==> config.mk <==
export PLATFORM = asap7
export DESIGN_NAME = scan_seq_ctrl_flat
export DESIGN_NICKNAME = d
export VERILOG_FILES = /design/src/rtl/scan_pkg.sv /design/src/rtl/scan_seq_ctrl_if.sv /design/src/rtl/scan_shift_cnt.sv /design/src/rtl/scan_seq_ctrl.sv /design/src/flat_wrapper.sv
export SDC_FILE = /design/constraint.sdc
export NUM_CORES = 1
export LEC_CHECK = 0
export BUFFER_PORTS_ARGS = -buffer_cell BUFx2_ASAP7_75t_R
export CELL_PAD_IN_SITES_DETAIL_PLACEMENT = 1
export CELL_PAD_IN_SITES_GLOBAL_PLACEMENT = 2
export CORE_MARGIN = 1
export CORE_UTILIZATION = 34
export CORNER = WC
export DETAILED_ROUTE_END_ITERATION = 16
export PLACE_DENSITY = 0.83
export REMOVE_ABC_BUFFERS = 1
export SYNTH_ARGS = -nofsm -noshare
export SYNTH_HDL_FRONTEND = slang
export SYNTH_SLANG_ARGS = --single-unit
==> constraint.sdc <==
# times in ps, capacitances in fF
create_clock -name clk -period 455 [get_ports clk]
set_clock_uncertainty 5 [all_clocks]
set_input_delay 0 -clock clk [delete_from_list [all_inputs] [get_ports clk]]
set_output_delay 0 -clock clk [all_outputs]
set_load 5 [all_outputs]
==> src/rtl/scan_pkg.sv <==
// Shared types and defaults for the scan-chain test sequencer.
package scan_pkg;

    typedef enum logic [2:0] {
        IDLE    = 3'd0,
        LOAD    = 3'd1,
        CAPTURE = 3'd2,
        UNLOAD  = 3'd3,
        DONE    = 3'd4
    } scan_state_e;

    localparam int DEFAULT_CHAIN_LEN      = 8;
    localparam int DEFAULT_CAPTURE_CYCLES = 1;

    function automatic int max_int(input int a, input int b);
        return (a > b) ? a : b;
    endfunction

endpackage

==> src/rtl/scan_seq_ctrl_if.sv <==
// Host-side and chain-side pins of the scan sequencer, bundled with modports.
interface scan_seq_ctrl_if
    import scan_pkg::*;
#(
    parameter int CHAIN_LEN = DEFAULT_CHAIN_LEN
);
    logic                 start;
    logic [CHAIN_LEN-1:0] pattern;
    logic [CHAIN_LEN-1:0] expect_vec;
    logic [CHAIN_LEN-1:0] mask;
    logic                 scan_out0;
    logic                 scan_in0;
    logic                 scan_en;
    logic                 test_mode;
    logic                 busy;
    logic                 done;
    logic                 pass;
    logic [CHAIN_LEN-1:0] captured;

    modport master (
        output start, pattern, expect_vec, mask, scan_out0,
        input  scan_in0, scan_en, test_mode, busy, done, pass, captured
    );

    modport slave (
        input  start, pattern, expect_vec, mask, scan_out0,
        output scan_in0, scan_en, test_mode, busy, done, pass, captured
    );
endinterface

==> src/rtl/scan_shift_cnt.sv <==
// Loadable down-counter with zero flag; times the load, capture and unload phases.
module scan_shift_cnt #(
    parameter int CNT_W = 4
) (
    input  logic             clk,
    input  logic             rst_n,
    input  logic             srst,
    input  logic             load,
    input  logic [CNT_W-1:0] load_val,
    input  logic             en,
    output logic             zero
);
    logic [CNT_W-1:0] cnt_r;

    // Load wins over decrement; the count parks at zero until reloaded.
    always_ff @(posedge clk or negedge rst_n) begin
        if (!rst_n) begin
            cnt_r <= {CNT_W{1'b0}};
        end else if (srst) begin
            cnt_r <= {CNT_W{1'b0}};
        end else if (load) begin
            cnt_r <= load_val;
        end else if (en && (cnt_r != {CNT_W{1'b0}})) begin
            cnt_r <= cnt_r - {{(CNT_W-1){1'b0}}, 1'b1};
        end else begin
            cnt_r <= cnt_r;
        end
    end

    assign zero = (cnt_r == {CNT_W{1'b0}});
endmodule

==> src/rtl/scan_seq_ctrl.sv <==
// Sequences one scan test: shift-in, functional capture, shift-out, masked compare.
module scan_seq_ctrl
    import scan_pkg::*;
#(
    parameter int CHAIN_LEN      = DEFAULT_CHAIN_LEN,
    parameter int CAPTURE_CYCLES = DEFAULT_CAPTURE_CYCLES
) (
    input  logic          clk,
    input  logic          reset,
    input  logic          srst,
    scan_seq_ctrl_if.slave bus
);
    localparam int CNT_W = $clog2(max_int(CHAIN_LEN, CAPTURE_CYCLES) + 1);
    localparam logic [CNT_W-1:0] SHIFT_LAST = CNT_W'(CHAIN_LEN - 1);
    localparam logic [CNT_W-1:0] CAP_LAST   = CNT_W'(CAPTURE_CYCLES - 1);

    scan_state_e          state_r, state_next_s;
    logic                 cnt_load_s, cnt_en_s, cnt_zero_s;
    logic [CNT_W-1:0]     cnt_val_s;
    logic                 start_acc_s, pass_cmp_s;
    logic [CHAIN_LEN-1:0] pat_r, exp_r, mask_r, captured_r, captured_next_s;
    logic                 scan_in0_r, scan_en_r, test_mode_r, busy_r, done_r, pass_r;

    assign start_acc_s = (state_r == IDLE) && bus.start;
    assign cnt_en_s    = (state_r == LOAD) || (state_r == CAPTURE) || (state_r == UNLOAD);
    assign pass_cmp_s  = (((captured_next_s ^ exp_r) & mask_r) == {CHAIN_LEN{1'b0}});

    scan_shift_cnt #(.CNT_W(CNT_W)) u_cnt (
        .clk      (clk),
        .rst_n    (reset),
        .srst     (srst),
        .load     (cnt_load_s),
        .load_val (cnt_val_s),
        .en       (cnt_en_s),
        .zero     (cnt_zero_s)
    );

    // Next-state logic; each phase reloads the counter with its last-cycle index.
    always_comb begin
        state_next_s = state_r;
        cnt_load_s   = 1'b0;
        cnt_val_s    = {CNT_W{1'b0}};
        case (state_r)
            IDLE: begin
                if (bus.start) begin
                    state_next_s = LOAD;
                    cnt_load_s   = 1'b1;
                    cnt_val_s    = SHIFT_LAST;
                end else begin
                    state_next_s = IDLE;
                end
            end
            LOAD: begin
                if (cnt_zero_s) begin
                    state_next_s = CAPTURE;
                    cnt_load_s   = 1'b1;
                    cnt_val_s    = CAP_LAST;
                end else begin
                    state_next_s = LOAD;
                end
            end
            CAPTURE: begin
                if (cnt_zero_s) begin
                    state_next_s = UNLOAD;
                    cnt_load_s   = 1'b1;
                    cnt_val_s    = SHIFT_LAST;
                end else begin
                    state_next_s = CAPTURE;
                end
            end
            UNLOAD: begin
                if (cnt_zero_s) begin
                    state_next_s = DONE;
                end else begin
                    state_next_s = UNLOAD;
                end
            end
            DONE:    state_next_s = IDLE;
            default: state_next_s = IDLE;
        endcase
    end

    // Unload fills from the top so the first bit out lands in captured[0].
    always_comb begin
        captured_next_s = captured_r;
        if (state_r == UNLOAD) begin
            captured_next_s = {bus.scan_out0, captured_r[CHAIN_LEN-1:1]};
        end else begin
            captured_next_s = captured_r;
        end
    end

    // FSM state register.
    always_ff @(posedge clk or negedge reset) begin
        if (!reset) begin
            state_r <= IDLE;
        end else if (srst) begin
            state_r <= IDLE;
        end else begin
            state_r <= state_next_s;
        end
    end

    // Shadow operands; the pattern shadow drains LSB-first while loading.
    always_ff @(posedge clk or negedge reset) begin
        if (!reset) begin
            pat_r  <= {CHAIN_LEN{1'b0}};
            exp_r  <= {CHAIN_LEN{1'b0}};
            mask_r <= {CHAIN_LEN{1'b0}};
        end else if (srst) begin
            pat_r  <= {CHAIN_LEN{1'b0}};
            exp_r  <= {CHAIN_LEN{1'b0}};
            mask_r <= {CHAIN_LEN{1'b0}};
        end else if (start_acc_s) begin
            pat_r  <= {1'b0, bus.pattern[CHAIN_LEN-1:1]};
            exp_r  <= bus.expect_vec;
            mask_r <= bus.mask;
        end else if (state_r == LOAD) begin
            pat_r  <= {1'b0, pat_r[CHAIN_LEN-1:1]};
        end else begin
            pat_r  <= pat_r;
        end
    end

    // Chain pins are registered from the next state so they change only on phase edges.
    always_ff @(posedge clk or negedge reset) begin
        if (!reset) begin
            scan_in0_r  <= 1'b0;
            scan_en_r   <= 1'b0;
            test_mode_r <= 1'b0;
            busy_r      <= 1'b0;
            done_r      <= 1'b0;
        end else if (srst) begin
            scan_in0_r  <= 1'b0;
            scan_en_r   <= 1'b0;
            test_mode_r <= 1'b0;
            busy_r      <= 1'b0;
            done_r      <= 1'b0;
        end else begin
            scan_en_r   <= (state_next_s == LOAD) || (state_next_s == UNLOAD);
            test_mode_r <= (state_next_s == LOAD) || (state_next_s == CAPTURE) ||
                           (state_next_s == UNLOAD);
            busy_r      <= (state_next_s == LOAD) || (state_next_s == CAPTURE) ||
                           (state_next_s == UNLOAD);
            done_r      <= (state_next_s == DONE);
            if (start_acc_s) begin
                scan_in0_r <= bus.pattern[0];
            end else if ((state_r == LOAD) && (state_next_s == LOAD)) begin
                scan_in0_r <= pat_r[0];
            end else begin
                scan_in0_r <= 1'b0;
            end
        end
    end

    // Results are cleared on an accepted start and held after the compare.
    always_ff @(posedge clk or negedge reset) begin
        if (!reset) begin
            captured_r <= {CHAIN_LEN{1'b0}};
            pass_r     <= 1'b0;
        end else if (srst) begin
            captured_r <= {CHAIN_LEN{1'b0}};
            pass_r     <= 1'b0;
        end else if (start_acc_s) begin
            captured_r <= {CHAIN_LEN{1'b0}};
            pass_r     <= 1'b0;
        end else begin
            captured_r <= captured_next_s;
            if ((state_r == UNLOAD) && (state_next_s == DONE)) begin
                pass_r <= pass_cmp_s;
            end else begin
                pass_r <= pass_r;
            end
        end
    end

    assign bus.scan_in0  = scan_in0_r;
    assign bus.scan_en   = scan_en_r;
    assign bus.test_mode = test_mode_r;
    assign bus.busy      = busy_r;
    assign bus.done      = done_r;
    assign bus.pass      = pass_r;
    assign bus.captured  = captured_r;
endmodule

==> src/flat_wrapper.sv <==
// flat-port wrapper written by rule: the top's interface ports become plain ports
module scan_seq_ctrl_flat import scan_pkg::*;
#(
    parameter int CHAIN_LEN      = DEFAULT_CHAIN_LEN,
    parameter int CAPTURE_CYCLES = DEFAULT_CAPTURE_CYCLES
)
  (clk, reset, srst, bus_start, bus_pattern, bus_expect_vec, bus_mask, bus_scan_out0, bus_scan_in0, bus_scan_en, bus_test_mode, bus_busy, bus_done, bus_pass, bus_captured);
  scan_seq_ctrl_if #(.CHAIN_LEN(CHAIN_LEN)) bus_i ();
  input  logic clk;
  input  logic reset;
  input  logic srst;
  input wire logic [$bits(bus_i.start)-1:0] bus_start;
  input wire logic [$bits(bus_i.pattern)-1:0] bus_pattern;
  input wire logic [$bits(bus_i.expect_vec)-1:0] bus_expect_vec;
  input wire logic [$bits(bus_i.mask)-1:0] bus_mask;
  input wire logic [$bits(bus_i.scan_out0)-1:0] bus_scan_out0;
  output wire logic [$bits(bus_i.scan_in0)-1:0] bus_scan_in0;
  output wire logic [$bits(bus_i.scan_en)-1:0] bus_scan_en;
  output wire logic [$bits(bus_i.test_mode)-1:0] bus_test_mode;
  output wire logic [$bits(bus_i.busy)-1:0] bus_busy;
  output wire logic [$bits(bus_i.done)-1:0] bus_done;
  output wire logic [$bits(bus_i.pass)-1:0] bus_pass;
  output wire logic [$bits(bus_i.captured)-1:0] bus_captured;
  assign bus_i.start = bus_start;
  assign bus_i.pattern = bus_pattern;
  assign bus_i.expect_vec = bus_expect_vec;
  assign bus_i.mask = bus_mask;
  assign bus_i.scan_out0 = bus_scan_out0;
  assign bus_scan_in0 = bus_i.scan_in0;
  assign bus_scan_en = bus_i.scan_en;
  assign bus_test_mode = bus_i.test_mode;
  assign bus_busy = bus_i.busy;
  assign bus_done = bus_i.done;
  assign bus_pass = bus_i.pass;
  assign bus_captured = bus_i.captured;
  scan_seq_ctrl #(.CHAIN_LEN(CHAIN_LEN), .CAPTURE_CYCLES(CAPTURE_CYCLES)) u_core (.clk(clk), .reset(reset), .srst(srst), .bus(bus_i));
endmodule
==> asap7_excerpts/config.mk <==
# Excerpt of asap7/config.mk
# The design's config.mk overrides what is set with ?=.
export DONT_USE_CELLS          = *x1p*_ASAP7* *xp*_ASAP7*
export DONT_USE_CELLS          += SDF* ICG*
export IO_PLACER_H             ?= M4
export IO_PLACER_V             ?= M5
export PLACE_DENSITY ?= 0.60
export MIN_ROUTING_LAYER       ?= M2
export MIN_CLK_ROUTING_LAYER   ?= M4
export MAX_ROUTING_LAYER       ?= M7
==> asap7_excerpts/tech.lef <==
# Excerpt of asap7/lef/asap7_tech_1x_201209.lef
LAYER M1
  TYPE ROUTING ;
  DIRECTION VERTICAL ;
  PITCH 0.036 ;
  WIDTH 0.018 ;
END M1
LAYER M2
  TYPE ROUTING ;
  DIRECTION HORIZONTAL ;
  WIDTH 0.018 ;
  PITCH 0.045 0.036 ;
END M2
LAYER M3
  TYPE ROUTING ;
  DIRECTION VERTICAL ;
  PITCH 0.036 ;
  WIDTH 0.018 ;
END M3
LAYER M4
  TYPE ROUTING ;
  DIRECTION HORIZONTAL ;
  PITCH 0.048 ;
  WIDTH 0.024 ;
END M4
LAYER M5
  TYPE ROUTING ;
  DIRECTION VERTICAL ;
  PITCH 0.048 ;
  WIDTH 0.024 ;
END M5
LAYER M6
  TYPE ROUTING ;
  DIRECTION HORIZONTAL ;
  PITCH 0.064 ;
  WIDTH 0.032 ;
END M6
LAYER M7
  TYPE ROUTING ;
  DIRECTION VERTICAL ;
  PITCH 0.064 ;
  WIDTH 0.032 ;
  TYPE ROUTING ;
  DIRECTION VERTICAL ;
END M7
# Excerpt of asap7/lef/asap7sc7p5t_28_R_1x_220121a.lef
SITE asap7sc7p5t
  CLASS CORE ;
  SIZE 0.054 BY 0.270 ;
END asap7sc7p5t
==> asap7_excerpts/setRC.tcl <==
# Excerpt of asap7/setRC.tcl
# Resistance in kohm and capacitance in fF, per um of wire. Final timing uses extracted values instead.
set_layer_rc -layer M2 -resistance 4.62311E-02 -capacitance 1.84542E-01
set_layer_rc -layer M3 -resistance 3.63251E-02 -capacitance 1.53955E-01
set_layer_rc -layer M4 -resistance 2.03083E-02 -capacitance 1.89434E-01
set_layer_rc -layer M5 -resistance 1.93005E-02 -capacitance 1.71593E-01
set_layer_rc -layer M6 -resistance 1.18619E-02 -capacitance 1.76146E-01
set_layer_rc -layer M7 -resistance 1.25311E-02 -capacitance 1.47030E-01
set_wire_rc -signal -resistance 3.23151E-02 -capacitance 1.73323E-01
set_wire_rc -clock -resistance 5.13971E-02 -capacitance 1.44549E-01
==> asap7_excerpts/cells.lib <==
/* Parts of the Liberty data used for synthesis and timing (excerpt, values as in the source).
   Cells: for some kinds of gate, the type with the most instances after synthesis (run 1). Some
   cells of the worst setup path after layout (run 1) are included. Some of that path's arcs have
   their delay table, with only the index points near the path's slews and loads. Units and nominal
   conditions, the same in each file, are given once. Everything else is left out. */
/* asap7/lib/NLDM/asap7sc7p5t_AO_RVT_SS_nldm_211120.lib.gz */
library (asap7sc7p5t_AO_RVT_SS_nldm_211120) {
  delay_model : table_lookup;
  capacitive_load_unit (1,ff);
  leakage_power_unit : "1pW";
  time_unit : "1ps";
  voltage_unit : "1V";
  nom_temperature : 100;
  nom_voltage : 0.63;
  operating_conditions (PVT_0P63V_100C) {
    process : 1;
    temperature : 100;
    voltage : 0.63;
  }
  cell (AO22x1_ASAP7_75t_R) {
    area : 0.13122;
    leakage_power () {
      value : 1510.12;
    }
    pin (Y) {
      direction : output;
      function : "(A1 * A2) + (B1 * B2)";
      max_capacitance : 46.08;
    }
    pin (A1) {
      direction : input;
      capacitance : 0.347415;
      rise_capacitance : 0.347415;
      fall_capacitance : 0.346017;
    }
    pin (A2) {
      direction : input;
      capacitance : 0.380679;
      rise_capacitance : 0.378304;
      fall_capacitance : 0.380679;
    }
    pin (B1) {
      direction : input;
      capacitance : 0.36981;
      rise_capacitance : 0.36981;
      fall_capacitance : 0.365026;
    }
    pin (B2) {
      direction : input;
      capacitance : 0.395381;
      rise_capacitance : 0.395381;
      fall_capacitance : 0.395198;
    }
  }
}
/* asap7/lib/NLDM/asap7sc7p5t_INVBUF_RVT_SS_nldm_220122.lib.gz */
library (asap7sc7p5t_INVBUF_RVT_SS_nldm_211120) {
  lu_table_template (delay_template_7x7_x1) {
    variable_1 : input_net_transition;
    variable_2 : total_output_net_capacitance;
  }
  cell (INVx1_ASAP7_75t_R) {
    area : 0.04374;
    leakage_power () {
      value : 707.158;
    }
    pin (Y) {
      direction : output;
      function : "!A";
      max_capacitance : 46.08;
    }
    pin (A) {
      direction : input;
      capacitance : 0.578766;
      rise_capacitance : 0.578766;
      fall_capacitance : 0.578112;
    }
  }
  cell (INVx4_ASAP7_75t_R) {
    area : 0.08748;
    pin (Y) {
      direction : output;
      function : "!A";
      max_capacitance : 184.32;
      timing () {
        related_pin : "A";
        timing_sense : negative_unate;
        timing_type : combinational;
        cell_rise (delay_template_7x7_x1) {
          index_1 ("40, 80, 160");
          index_2 ("2.88, 5.76");
          values ( \
            "19.2144, 26.0585", \
            "25.3503, 34.9555", \
            "33.1468, 46.2314" \
          );
        }
      }
    }
    pin (A) {
      direction : input;
      capacitance : 2.17094;
      rise_capacitance : 2.17094;
      fall_capacitance : 2.16903;
    }
  }
}
/* asap7/lib/NLDM/asap7sc7p5t_SEQ_RVT_SS_nldm_220123.lib */
library (asap7sc7p5t_SEQ_RVT_SS_nldm_220123) {
  lu_table_template (delay_template_7x7) {
    variable_1 : input_net_transition;
    variable_2 : total_output_net_capacitance;
  }
  cell (DFFASRHQNx1_ASAP7_75t_R) {
    area : 0.37908;
    leakage_power () {
      value : 4004.39;
    }
    pin (QN) {
      direction : output;
      function : "IQN";
      max_capacitance : 46.08;
      timing () {
        related_pin : "CLK";
        timing_sense : non_unate;
        timing_type : rising_edge;
        cell_fall (delay_template_7x7) {
          index_1 ("20, 40, 80");
          index_2 ("2.88, 5.76, 11.52");
          values ( \
            "109.433, 129.978, 162.66", \
            "116.347, 136.878, 169.595", \
            "127.4, 147.952, 180.674" \
          );
        }
      }
    }
    pin (CLK) {
      direction : input;
      capacitance : 0.433982;
      rise_capacitance : 0.433982;
      fall_capacitance : 0.433396;
    }
    pin (D) {
      direction : input;
      capacitance : 0.527811;
      rise_capacitance : 0.527811;
      fall_capacitance : 0.521693;
    }
    pin (RESETN) {
      direction : input;
      capacitance : 0.704025;
      rise_capacitance : 0.704025;
      fall_capacitance : 0.701066;
    }
    pin (SETN) {
      direction : input;
      capacitance : 1.02641;
      rise_capacitance : 1.02641;
      fall_capacitance : 1.0259;
    }
    ff (IQN,IQNN) {
      clear : "!SETN";
      clocked_on : "CLK";
      next_state : "!D";
      preset : "!RESETN";
    }
  }
}
/* asap7/lib/NLDM/asap7sc7p5t_SIMPLE_RVT_SS_nldm_211120.lib.gz */
library (asap7sc7p5t_SIMPLE_RVT_SS_nldm_211120) {
  lu_table_template (delay_template_7x7_x1) {
    variable_1 : input_net_transition;
    variable_2 : total_output_net_capacitance;
  }
  cell (AND3x1_ASAP7_75t_R) {
    area : 0.08748;
    pin (Y) {
      direction : output;
      function : "(A * B * C)";
      max_capacitance : 46.08;
      timing () {
        related_pin : "C";
        timing_sense : positive_unate;
        timing_type : combinational;
        cell_rise (delay_template_7x7_x1) {
          index_1 ("10, 20, 40");
          index_2 ("0.72, 1.44, 2.88");
          values ( \
            "35.3801, 41.2775, 51.5243", \
            "37.4584, 43.3285, 53.571", \
            "41.2338, 47.1267, 57.3482" \
          );
        }
      }
    }
    pin (A) {
      direction : input;
      capacitance : 0.548668;
      rise_capacitance : 0.547046;
      fall_capacitance : 0.548668;
    }
    pin (B) {
      direction : input;
      capacitance : 0.511133;
      rise_capacitance : 0.511133;
      fall_capacitance : 0.501984;
    }
    pin (C) {
      direction : input;
      capacitance : 0.510343;
      rise_capacitance : 0.510343;
      fall_capacitance : 0.499426;
    }
  }
  cell (NAND2x1_ASAP7_75t_R) {
    area : 0.08748;
    leakage_power () {
      value : 1019.9;
    }
    pin (Y) {
      direction : output;
      function : "(!A) + (!B)";
      max_capacitance : 46.08;
    }
    pin (A) {
      direction : input;
      capacitance : 0.924899;
      rise_capacitance : 0.924899;
      fall_capacitance : 0.89242;
    }
    pin (B) {
      direction : input;
      capacitance : 0.924444;
      rise_capacitance : 0.924352;
      fall_capacitance : 0.924444;
    }
  }
  cell (OR4x1_ASAP7_75t_R) {
    area : 0.10206;
    pin (Y) {
      direction : output;
      function : "(A) + (B) + (C) + (D)";
      max_capacitance : 46.08;
      timing () {
        related_pin : "A";
        timing_sense : positive_unate;
        timing_type : combinational;
        cell_rise (delay_template_7x7_x1) {
          index_1 ("20, 40, 80");
          index_2 ("0.72, 1.44");
          values ( \
            "24.7586, 29.6637", \
            "30.2789, 35.2471", \
            "37.6772, 42.6706" \
          );
        }
      }
    }
    pin (A) {
      direction : input;
      capacitance : 0.553988;
      rise_capacitance : 0.553988;
      fall_capacitance : 0.55117;
    }
    pin (B) {
      direction : input;
      capacitance : 0.50988;
      rise_capacitance : 0.503481;
      fall_capacitance : 0.50988;
    }
    pin (C) {
      direction : input;
      capacitance : 0.505853;
      rise_capacitance : 0.497947;
      fall_capacitance : 0.505853;
    }
    pin (D) {
      direction : input;
      capacitance : 0.524946;
      rise_capacitance : 0.515291;
      fall_capacitance : 0.524946;
    }
  }
}
; ---- Cells and area after synthesis (run 1), for the excerpt's cell types
[synth_cells_by_type]
columns = cell, n, area_um2
row1 = DFFASRHQNx1, 41, 15.542
row2 = INVx1, 34, 1.487
row3 = AO22x1, 17, 2.231
row4 = NAND2x1, 17, 1.487
row5 = OR4x1, 12, 1.225
row6 = AND3x1, 7, 0.612
row7 = INVx4, 1, 0.087
row8 = other types (27), 106, 11.095
row9 = total, 235, 33.767

; ---- Cell delays on the worst setup path of the routed design (run 1)
; Loads are pin plus wire capacitance. Wire resistance can move a delay away from a plain table lookup.
[layout_path_start]
path_type = flip-flop to flip-flop
launch_clk_at_ps = 81.1
[layout_path_arcs]
columns = cell, pins, edge_in_out, input_wire_delay_ps, in_slew_ps, load_fF, cell_delay_ps, t_out_ps
row1 = DFFASRHQNx1, CLK->QN, rise->fall, 0.0, 60.4, 4.49, 133.3, 214.4
row2 = INVx4, A->Y, fall->rise, 0.4, 78.8, 2.89, 25.1, 240.0
row3 = AND3x4, A->Y, rise->rise, 0.2, 30.8, 4.99, 48.7, 288.8
row4 = OR4x1, A->Y, rise->rise, 0.8, 30.6, 0.50, 26.1, 315.7
row5 = AND5x1, D->Y, rise->rise, 0.0, 13.9, 0.63, 59.4, 375.1
row6 = AND5x1, A->Y, rise->rise, 0.1, 23.7, 1.02, 57.3, 432.5
row7 = AND3x1, C->Y, rise->rise, 0.1, 28.8, 0.51, 37.4, 470.0
row8 = OA211x2, A2->Y, rise->rise, 0.0, 17.0, 0.60, 36.9, 507.0
[layout_capture]
t_arrival_ps = 507.0
required_ps = 506.9
setup_slack_ps = -0.1

==> results of run 1 <==
-- registers in the layout, indices dropped and copies added, names as in the netlist --
register / count
u_core.mask_r: 8
u_core.bus.scan_in0: 1
u_core.state_r: 1
u_core.bus.pass: 1
u_core.u_cnt.cnt_r: 4
u_core.bus.scan_en: 1
u_core.pat_r: 7
u_core.bus.test_mode: 1
u_core.exp_r: 8
u_core.bus.done: 1
u_core.bus.captured: 8
-- logic make-up after synthesis --
group / Yosys count / share of synthesized area, %
buffers and inverters: 58 / 11.0
AO/OA/AOI/OAI: 61 / 20.7
XOR/XNOR: 2 / 0.993
other: 1 / 0.130
flip-flops: 41 / 46.0
AND/OR/NAND/NOR: 72 / 21.1
-- cell usage in the layout (no fill, tap or decap) --
cell	Yosys	routed
BUFx8	0	1
INVx2	1	1
OR4x2	7	7
DFFASRHQNx1	41	41
AOI22x1	6	6
AO21x2	1	1
INVx4	1	2
NOR2x1	3	3
AO22x1	17	17
INVx1	34	34
XNOR2x1	1	1
BUFx3	0	4
BUFx2	17	148
AND4x2	1	1
OAI22x1	1	1
AO21x1	16	16
XNOR2x2	1	1
OA21x2	6	6
INVx8	1	1
OAI21x1	2	2
NAND3x1	2	2
AND2x2	1	1
INVx3	0	1
AOI21x1	3	3
AND5x1	3	3
AND3x4	1	2
OR3x2	1	1
AND3x1	7	7
BUFx6f	3	1
NAND2x1	17	17
OR3x1	13	14
OA211x2	8	8
TIEHIx1	1	41
AND4x1	4	4
AO32x1	1	1
OR4x1	12	12
-- stage by stage --
step	instances	setup TNS (ps)
detailed placement	389	-9.19
global placement	389	-0.746
global route	484	-8.84
CTS	483	0
finish	484	-0.105
floorplan	254	-59.1
-- power groups by stage --
stage	Sequential (mW)	Combinational [mW]	Clock [mW]
2_1_floorplan	0.0920	0.0663	0
3_3_place_gp	0.0932	0.0888	0
3_5_place_dp	0.0937	0.0898	0
4_1_cts	0.0920	0.105	0.0462
5_1_grt	0.0933	0.111	0.0481
6_report	0.0920	0.106	0.0449
-- what timing repair did --
item | CTS | global route
setup buffers | 3 | 1
setup endpoints to repair | 1 | 1
hold endpoints to repair | 67 | 0
pin swaps | 6 | 2
cloned | 2 | 0
resized for setup | 3 | 0
hold buffers | 82 | 0
-- how the worst max path moves through the flow --
| stage | start | endpoint | slack [ps] | cells past startpoint |
|---|---|---|---|---|
| final | u_core.bus.scan_en | u_core.bus.pass | -0.1 | 7 |
| after global routing | u_core.bus.scan_en | u_core.bus.pass | -9 | 7 |
| after CTS | u_core.bus.scan_en | u_core.bus.pass | 0.2 | 7 |
| after detailed placement | u_core.bus.done | u_core.bus.pass | -9 | 9 |
| after global placement | u_core.bus.done | u_core.bus.pass | -0.7 | 9 |
| after floorplan | u_core.bus.done | u_core.bus.pass | -59 | 6 |
-- metal layers --
metal | track usage [%] | vias up | part of all wire (%)
M7 | 0 | - | 0
M6 | 0 | 0 | 0
M5 | 2.35 | 0 | 3.3
M4 | 1.73 | 27 | 6.0
M3 | 16.2 | 104 | 53
M2 | 15.1 | 1618 | 38
M1 | - | 1134 | -
-- final cells by class --
type / instances / area share, %
flip-flops and latches: 41 / 32.7
multi-input cells: 137 / 31.0
repair buffers: 148 / 22.9
well taps: 72 / 4.41
tie cells: 41 / 3.77
inverters: 37 / 3.74
clock buffers: 6 / 1.13
clock inverters: 2 / 0.337
-- worst max-delay path, stage by stage, from the launching register on --
cell	delay [ps]
DFFASRHQNx1	133
INVx4	25
AND3x4	49
OR4x1	26
AND5x1	59
AND5x1	57
AND3x1	37
OA211x2	37
==> results by group, run 1 <==
Synthesis
  – Leading area contributor after synthesis: DFFASRHQNx1
  – Top cell type's share of synthesized area: 46.0%
  – Largest cells by area after synthesis: DFFASRHQNx1 46%, AO22x1 6.6%, INVx1 4.4%
  – Distinct cells, synth: 34
  – Mapped Avg Cell Area: around 0.14 um^2
  – Cells after Synth: approximately 240
  – Sequential share of the synthesized area: 46.0%
  – Post-Syn Area: ~34 um^2
  – Post-synth ARST share: 100%
  – Ys flop type: DFFASRHQNx1
  – FF+latch count, synth: between 40 and 50
  – Most common cell in the netlist: DFFASRHQNx1
  – Yosys warns: 1
  – Post-synth top cells: 41 x DFFASRHQNx1, 34 x INVx1, 17 x AO22x1, 17 x BUFx2, 17 x NAND2x1

Timing
  – F_max: 2200 MHz
  – Hold_ws: roughly 7.4 ps
  – Final setup margin: -0.105 ps
  – RSZ-0062 raised after global routing: yes
  – Final setup vio count: 1
  – Final clock period utilization by the worst path: 100%
  – Fin crit period: between 400 and 500 ps
  – Tightest Pin Transition: about 240 ps
  – Slew Limit Headroom: 23.7%
  – Final Hold Viols: 0
  – Count of pins over their slew limit: 0

Critical path
  – Setup crit start kind: register
  – Worst setup EP type: register
  – WP data arrival: a little over 500 ps
  – CP Max Fanout: 6
  – Worst r2r src: u_core.bus.scan_en
  – WP data required: 507 ps
  – Critical path type: reg2reg
  – R2R Setup Slk: -0.1 ps
  – Worst R2R Path Depth: 7
  – RR Endpoint: u_core.bus.pass

Min path
  – Worst hold path class: in2reg
  – WHS Path Cells: 5
  – Worst hold start: bus_mask[1]
  – Hold Path End: u_core.mask_r[1]

Clock network
  – Num CTS Buffers: 5
  – Clock Sinks: ~40
  – CTS H-tree lvls: 2
  – Worst-case clock buffer depth: 2
  – Worst skew pair latency: ~82 ps
  – Root Driver: BUFx2
  – Clock-pin slew on the worst setup and hold paths: 62 ps
  – CTS tree: built

Floorplan
  – Starting Density: between 30% and 40%
  – I/O Pins: between 40 and 50
  – Die Area: between 100 and 150 um^2
  – Placement Rows: 36
  – CORE AREA: 96.6 um^2
  – Die Span Y: about 12 um
  – Die width: ~12 um

Drt
  – Total vias in the final route: ~2.9k
  – Wl on M2: ~310 um
  – DR DRC count: 0
  – DRT iter0 DRCs: 33
  – Vias per cell: approximately 6.0
  – Final wirelength: 817 um
  – Wire per inst: 1.69 um
  – Wire length on M3: approximately 430 um
  – TritonRoute pass-1 iters: 4
  – M4 routed WL: 49 um
  – DRT antenna net count: 0

Power
  – Combinational Power Share: between 40 and 50%
  – Power density over the cells: 5100 mW/mm^2
  – Net Sw Frac: between 40% and 50%
  – Lkg Pwr: roughly 510 nW
  – Peak supply drop: approximately 2.1 mV
  – Final Total Pwr: between 0.2 and 0.25 mW
  – Switching pwr: 0.0971 mW
  – Flop pwr share: 37.9%
  – Clk pwr share: 18.5%
  – Internal: approximately 0.15 mW

Layout
  – Nets: between 400 and 500
  – Layout filler cell count: roughly 700
  – Final core occ: about half
  – Multi-input logic area: about 15 um^2
  – Final Cell Area: around 48 um^2
  – Seq. cell area: roughly 16 um^2
  – Area Overhead vs Synth: 40.9%
  – Layout cell share with drive strength beyond 1: between 40 and 50%
  – Antenna cells: 0

Placed design
  – GP Congestion: approximately 0.54
  – Worst slack at placement: -9.19 ps
  – Placed cell areas: around 40 um^2
  – I/O Buffers: 42
  – DPL Wire Length: 537 um

Global routing
  – Grt ovf: 0
  – Number of global-route vias before repair: 2,999
  – First-pass GRT wire length: about 1.3 mm
  – Largest net degree at the start of global routing: 37
  – Total Routing Usage GR: a little over 7%

Run status
  – Failing checks: negative setup slack
  – Status: finished, violations left

Run
  – MaxCap Viol Count: 0
Power figures use the tool's default switching activity.
==> inputs of run 2 (changes only) <==
--- a/config.mk
+++ b/config.mk
@@ -9,10 +9,10 @@
 export CELL_PAD_IN_SITES_DETAIL_PLACEMENT = 1
 export CELL_PAD_IN_SITES_GLOBAL_PLACEMENT = 2
 export CORE_MARGIN = 1
-export CORE_UTILIZATION = 34
+export CORE_UTILIZATION = 38
 export CORNER = WC
 export DETAILED_ROUTE_END_ITERATION = 16
-export PLACE_DENSITY = 0.83
+export PLACE_DENSITY = 0.87
 export REMOVE_ABC_BUFFERS = 1
 export SYNTH_ARGS = -nofsm -noshare
 export SYNTH_HDL_FRONTEND = slang
==> constraint.sdc (replaced) <==
# times in ps, capacitances in fF
create_clock -name clk -period 510 [get_ports clk]
set_clock_uncertainty 5 [all_clocks]
set_input_delay 0 -clock clk [delete_from_list [all_inputs] [get_ports clk]]
set_output_delay 0 -clock clk [all_outputs]
set_load 5 [all_outputs]
==> run 2 against run 1 <==
Sequential share of layout area increased by 1.3 points. Core utilization increased by 3.7 points. Fmax decreased by 8.1%. Highest routed layer unchanged. Global-route usage increased by 0.086 points. Worst hold slack got worse by 4.1 ps. Sequential power decreased by 12%. Total power decreased by 14%. The run now ends clean. Register-to-register slack improved by 15 ps.
==> results by group, run 2 (same netlist as run 1, synthesis figures left out) <==
Clock network
  – Clock-pin slew on the worst setup and hold paths: 60 ps (-2 ps)
  – CTS H-tree lvls: 2 (unchanged)
  – Num CTS Buffers: 5 (unchanged)
  – Clock Sinks: 41 (unchanged)
  – Root Driver: BUFx2
  – CTS tree: built
  – Post-cts gate resize count: 0 (-3)
  – Cts hold-fix bufs: 80 (-2.4%)
  – Worst skew pair latency: 83 ps (about the same)
  – Worst-case clock buffer depth: 2 (unchanged)
  – Setup bufs post-CTS: 0 (-3)

Power
  – Peak supply drop: 1.52 mV (-28%)
  – Lkg Pwr: 469 nW (-7.8%)
  – Final Total Pwr: 0.210 mW (-14%)
  – Power density over the cells: 4580 mW/mm^2 (-10%)

Drt
  – DR DRC count: 0 (unchanged)
  – Wire per inst: 1.64 um (-2.6%)
  – Top sig layer: M5
  – DRT iter0 DRCs: 41 (+24%)
  – Wire length on M3: 362 um (-16%)
  – Wl on M2: 314 um (+1.6%)
  – Total vias in the final route: 2,803 (-2.8%)
  – TritonRoute pass-1 iters: 2 (-2)
  – Vias per cell: 6.09 (+2.3%)
  – M4 routed WL: 47 um (-4.1%)
  – Final wirelength: 756 um (-7.5%)
  – DRT antenna net count: 0 (unchanged)

Run status
  – Status: completed

Layout
  – Layout filler cell count: 659 (-6.0%)
  – Nets: 420 (-4.5%)
  – Final Cell Area: 45.7 um^2 (-3.9%)
  – Layout Cells excl Fill: 460 (-5.0%)
  – Commonest non-fill, non-tap cell in the layout: BUFx2
  – Layout cell share with drive strength beyond 1: 42.9% (-2.5 points)
  – Antenna cells: 0 (unchanged)
  – Area Overhead vs Synth: 35.4%
  – Final core occ: 53.0% (+3.7 points)
  – Most frequent cells in the layout: 136 x BUFx2, 41 x DFFASRHQNx1, 41 x TIEHIx1

Min path
  – Worst hold path class: in2reg

Critical path
  – Worst setup EP type: register
  – Setup crit start kind: register
  – WP data arrival: 548 ps (+41 ps)
  – CP Max Fanout: 19 (+13)
  – Critical path type: reg2reg
  – Slowest CP cell: DFFASRHQNx1
  – Max stage delay on crit path: 146 ps (+13 ps)
  – Worst-path cell chain: AND3x4 > BUFx2 > NAND2x1 > OR3x1 > AND5x1 > AND3x1 > OA211x2
  – WP data required: 562 ps (+55 ps)
  – R2R Setup Slk: 15 ps (+15 ps)
  – Buf/Inv on CP: 1 (unchanged)
  – Crit path max-delay family: simple AND/OR/NAND/NOR gates

Timing
  – RSZ-0062 raised after global routing: no
  – Final setup margin: 14.7 ps (+14.8 ps)
  – Hold_ws: 3.34 ps (-4.06 ps)
  – TNS Setup: 0 ps (+0.105 ps)
  – Final clock period utilization by the worst path: 97.1% (-2.9 points)
  – Final Hold Viols: 0 (unchanged)
  – Tightest Pin Transition: 208 ps (-36.2 ps)
  – Count of pins over their slew limit: 0 (unchanged)
  – Slew Limit Headroom: 35.0% (+11 points)
  – Fin crit period: 495 ps (+40.2 ps)
  – Final setup vio count: 0 (-1)
  – F_max: 2020 MHz (-8.1%)

Global routing
  – Total Routing Usage GR: 7.37% (+0.086 points)
  – Largest net degree at the start of global routing: 26 (-30%)
  – Grt ovf: 0 (unchanged)
  – First-pass GRT wire length: 1.28 mm (-3.0%)
  – Number of global-route vias before repair: 2,829 (-5.7%)

Floorplan
  – Die Span Y: 11.4 um (-4.5%)
  – CORE AREA: 86.3 um^2 (-11%)
  – Starting Density: 39.1% (+4.2 points)
  – Placement Rows: 34 (-5.6%)
  – I/O Pins: 43 (unchanged)
  – Die Area: 131 um^2 (-8.8%)
  – Die width: 11.4 um (-4.5%)

Placed design
  – I/O Buffers: 42 (unchanged)
  – GP Congestion: 0.551 (+1.9%)
  – Worst slack at placement: 25.8 ps (+34.9 ps)
  – Placed Instances: 372 (-4.4%)
  – Placed cell areas: 39.2 um^2 (-2.9%)
  – DPL Wire Length: 504 um (-6.1%)

Run
  – MaxCap Viol Count: 0 (unchanged)
-- run 2: worst reg2reg max path: cells and delay by family (launching register included) --
family,cells,stage delay (ps)
AND/OR/NAND/NOR,5,226
AO/OA/AOI/OAI,1,37
buffers and inverters,1,56
flip-flops,1,146
-- run 2: worst paths after layout --
check                      cells past startpoint                     end             from
max                                            7         u_core.bus.pass  u_core.bus.done
min                                            5      u_core.bus.scan_en             srst
max reg2reg                                    7         u_core.bus.pass  u_core.bus.done
min reg2reg                                    1         u_core.pat_r[3]  u_core.pat_r[3]
max in group asynchronous                      5  u_core.bus.captured[2]            reset
min in group asynchronous                      5         u_core.bus.done            reset
-- run 2: layer usage --
metal  vias to the layer above  GRT usage (%)
M6                           0              0
M2                        1571           16.9
M1                        1090              -
M7                           -              0
M5                           0           2.67
M3                         113           14.5
M4                          29           2.01
-- run 2: area by class of cell --
class                   count  area [um^2]  area share [%]
well taps                  68         1.98            4.34
clock inverters             1       0.0729           0.159
repair buffers            130         9.48            20.7
flip-flops and latches     41         15.5            34.0
clock buffers               7        0.612            1.34
tie cells                  41         1.79            3.92
multi-input cells         135         14.5            31.6
inverters                  37         1.78            3.89
-- run 2: power by group --
part           switching [mW]  total (mW)  internal, mW
combinational          0.0473      0.0888        0.0412
sequential             0.0118      0.0811        0.0693
clock                  0.0245      0.0397        0.0152
total                  0.0835       0.210         0.126
==> inputs of run 3 (changes only) <==
--- a/config.mk
+++ b/config.mk
@@ -12,6 +12,7 @@
 export CORE_UTILIZATION = 38
 export CORNER = WC
 export DETAILED_ROUTE_END_ITERATION = 16
+export GPL_TIMING_DRIVEN = 0
 export PLACE_DENSITY = 0.87
 export REMOVE_ABC_BUFFERS = 1
 export SYNTH_ARGS = -nofsm -noshare
==> run 3 against run 2 <==
Largest cell class unchanged. Clock-buffer cell count down 1. Combinational power barely moved. Critical path type unchanged. Cell count increased by 0.22%. Largest power group unchanged. Critical path depth is the same. Non-clock buffer count unchanged.
==> results by group, run 3 (same netlist as run 1, synthesis figures left out) <==
Run status
  – Status: completed

Layout
  – Area Overhead vs Synth: 36.3%
  – Most frequent cells in the layout: 131 x BUFx2, 41 x DFFASRHQNx1, 41 x TIEHIx1
  – Nets: 421 (+0.24%)
  – Layout Cells excl Fill: 461 (+0.22%)
  – Layout cell share with drive strength beyond 1: 43.3% (+0.40 points)
  – Antenna cells: 0 (unchanged)
  – Commonest non-fill, non-tap cell in the layout: BUFx2

Floorplan
  – Die Span Y: 11.4 um (unchanged)
  – Starting Density: 39.1% (unchanged)
  – I/O Pins: 43 (unchanged)
  – CORE AREA: 86.3 um^2 (unchanged)
  – Die Area: 131 um^2 (unchanged)
  – Die width: 11.4 um (unchanged)
  – Placement Rows: 34 (unchanged)

Power
  – Net Sw Frac: 40.0% (+0.18 points)
  – Combinational Power Share: 42.3% (about the same)
  – Clk pwr share: 19.0% (about the same)
  – Flop pwr share: 38.7% (about the same)
  – Final Total Pwr: 0.210 mW (+0.21%)
  – Internal: 0.125 mW (-0.10%)
  – Switching pwr: 0.0841 mW (+0.67%)
  – Power density over the cells: 4560 mW/mm^2 (-0.46%)
  – Lkg Pwr: 476 nW (+1.4%)
  – Peak supply drop: 1.39 mV (-8.2%)

Global routing
  – Largest net degree at the start of global routing: 42 (+62%)
  – Total Routing Usage GR: 7.09% (-0.28 points)
  – Grt ovf: 0 (unchanged)
  – First-pass GRT wire length: 1.22 mm (-4.7%)
  – Number of global-route vias before repair: 2,676 (-5.4%)

Drt
  – Wire length on M3: 385 um (+6.4%)
  – Vias per cell: 6.09 (about the same)
  – Final wirelength: 763 um (+0.93%)
  – DR DRC count: 0 (unchanged)
  – DRT antenna net count: 0 (unchanged)
  – M4 routed WL: 46 um (-2.1%)
  – Wl on M2: 302 um (-3.8%)
  – Total vias in the final route: 2,808 (+0.18%)
  – TritonRoute pass-1 iters: 4 (+2)
  – DRT iter0 DRCs: 45 (+9.8%)
  – Wire per inst: 1.66 um (+0.71%)

Critical path
  – Worst setup EP type: register
  – Critical path depth: 7 (unchanged)
  – Max stage delay on crit path: 116 ps (-30 ps)
  – WP data arrival: 544 ps (-3 ps)
  – Worst-path cell chain: BUFx3 > OR3x2 > AO21x1 > AND5x1 > AND5x1 > AND3x1 > OA211x2
  – CP Max Fanout: 16 (-3)
  – Critical path type: reg2reg
  – Crit path max-delay family: simple AND/OR/NAND/NOR gates
  – Buf/Inv on CP: 1 (unchanged)
  – WP data required: 561 ps (-2 ps)
  – Critical path's most frequent cell: AND5x1
  – Slowest CP cell: DFFASRHQNx1
  – Worst R2R Path Depth: 7 (unchanged)
  – Setup crit start kind: register

Clock network
  – CTS tree: built
  – Worst skew pair latency: 83 ps (about the same)
  – Num CTS Buffers: 5 (unchanged)
  – CTS H-tree lvls: 2 (unchanged)
  – Root Driver: BUFx2
  – Clock Sinks: 41 (unchanged)
  – Worst-case clock buffer depth: 2 (unchanged)
  – Clock-pin slew on the worst setup and hold paths: 63 ps (+3 ps)

Timing
  – RSZ-0062 raised after global routing: no
  – Fin crit period: 494 ps (-1.70 ps)
  – Tightest Pin Transition: 213 ps (+5.22 ps)
  – Final clock period utilization by the worst path: 96.8% (-0.33 points)
  – Final setup margin: 16.4 ps (+1.70 ps)
  – Count of pins over their slew limit: 0 (unchanged)
  – F_max: 2030 MHz (+0.35%)
  – Final setup vio count: 0 (unchanged)
  – Slew Limit Headroom: 33.3% (-1.6 points)
  – Final Hold Viols: 0 (unchanged)

Placed design
  – I/O Buffers: 42 (unchanged)
  – Placed Instances: 364 (-2.2%)
  – GP Congestion: 0.522 (-5.4%)
  – DPL Wire Length: 469 um (-6.9%)
  – Worst slack at placement: -34.9 ps (-60.7 ps)

Min path
  – Worst hold path class: in2reg
  – WHS Path Cells: 5 (unchanged)

Run
  – MaxCap Viol Count: 0 (unchanged)
run 3: cell count changes in the layout (fill, tap and decap cells not counted):
| cell | previous run | this run |
|---|---|---|
| BUFx2 | 136 | 131 |
| AND3x2 | 0 | 2 |
| AND3x1 | 7 | 6 |
| BUFx3 | 0 | 2 |
| INVx4 | 1 | 2 |
| BUFx6f | 0 | 2 |
run 3: worst paths after layout:
check	from	end	slack (ps)
max reg2reg	u_core.bus.scan_en	u_core.bus.pass	16
max	u_core.bus.scan_en	u_core.bus.pass	16
min in group asynchronous	reset	u_core.pat_r[2]	17
min	bus_mask[5]	u_core.mask_r[5]	7
min reg2reg	u_core.pat_r[1]	u_core.pat_r[1]	76
max in group asynchronous	reset	u_core.bus.scan_in0	429
run 3: what timing repair did:
item                                    in CTS  in global routing
endpoints found under the setup margin       1                 13
hold endpoints to repair                    72                  1
hold buffers                                82                  1
pin swaps                                    0                  2
setup buffers                                5                  0
gates cloned                                 0                  1
run 3: worst reg2reg max path: stages, from the launching register on:
cell         delay [ps]
DFFASRHQNx1         116
BUFx3                41
OR3x2                61
AO21x1               42
AND5x1               62
AND5x1               64
AND3x1               38
OA211x2              38
run 3: per-layer routing:
layer	track usage (%)	part of all wire, %	vias up
M1	-	-	1094
M2	15.8	40	1570
M3	14.4	50	115
M4	1.89	6.0	29
M5	2.61	3.9	0
M6	0	0	0
M7	0	0	-
run 3: layout make-up:
| cell class | instances | area, um^2 |
|---|---|---|
| inverters | 37 | 1.78 |
| fillers | 651 | 40.2 |
| repair buffers | 130 | 9.65 |
| well taps | 68 | 1.98 |
| clock inverters | 2 | 0.160 |
| clock buffers | 6 | 0.539 |
| multi-input cells | 136 | 14.6 |
| flip-flops and latches | 41 | 15.5 |
| tie cells | 41 | 1.79 |
run 3: power groups by stage:
| stage | logic, mW | clock network [mW] | registers, mW |
|---|---|---|---|
| floorplan | 0.0591 | 0 | 0.0821 |
| global placement | 0.0722 | 0 | 0.0838 |
| detailed placement | 0.0730 | 0 | 0.0842 |
| CTS | 0.0878 | 0.0409 | 0.0813 |
| global route | 0.0939 | 0.0429 | 0.0824 |
| finish | 0.0890 | 0.0398 | 0.0813 |
run 3: per-stage QoR:
| stage | hold WS (ps) | area (um^2) | util, % | TNS [ps] |
|---|---|---|---|---|
| global placement | 29.5 | 38.6 | 44.8 | -32.2 |
| finish | 6.72 | 46.0 | 53.4 | 0 |
| CTS | 2.55 | 45.8 | 53.1 | 0 |
| detailed placement | 29.9 | 38.6 | 44.8 | -34.9 |
| floorplan | -33.2 | 33.6 | - | -4.08 |
| global route | 0.501 | 46.0 | 53.4 | 0 |
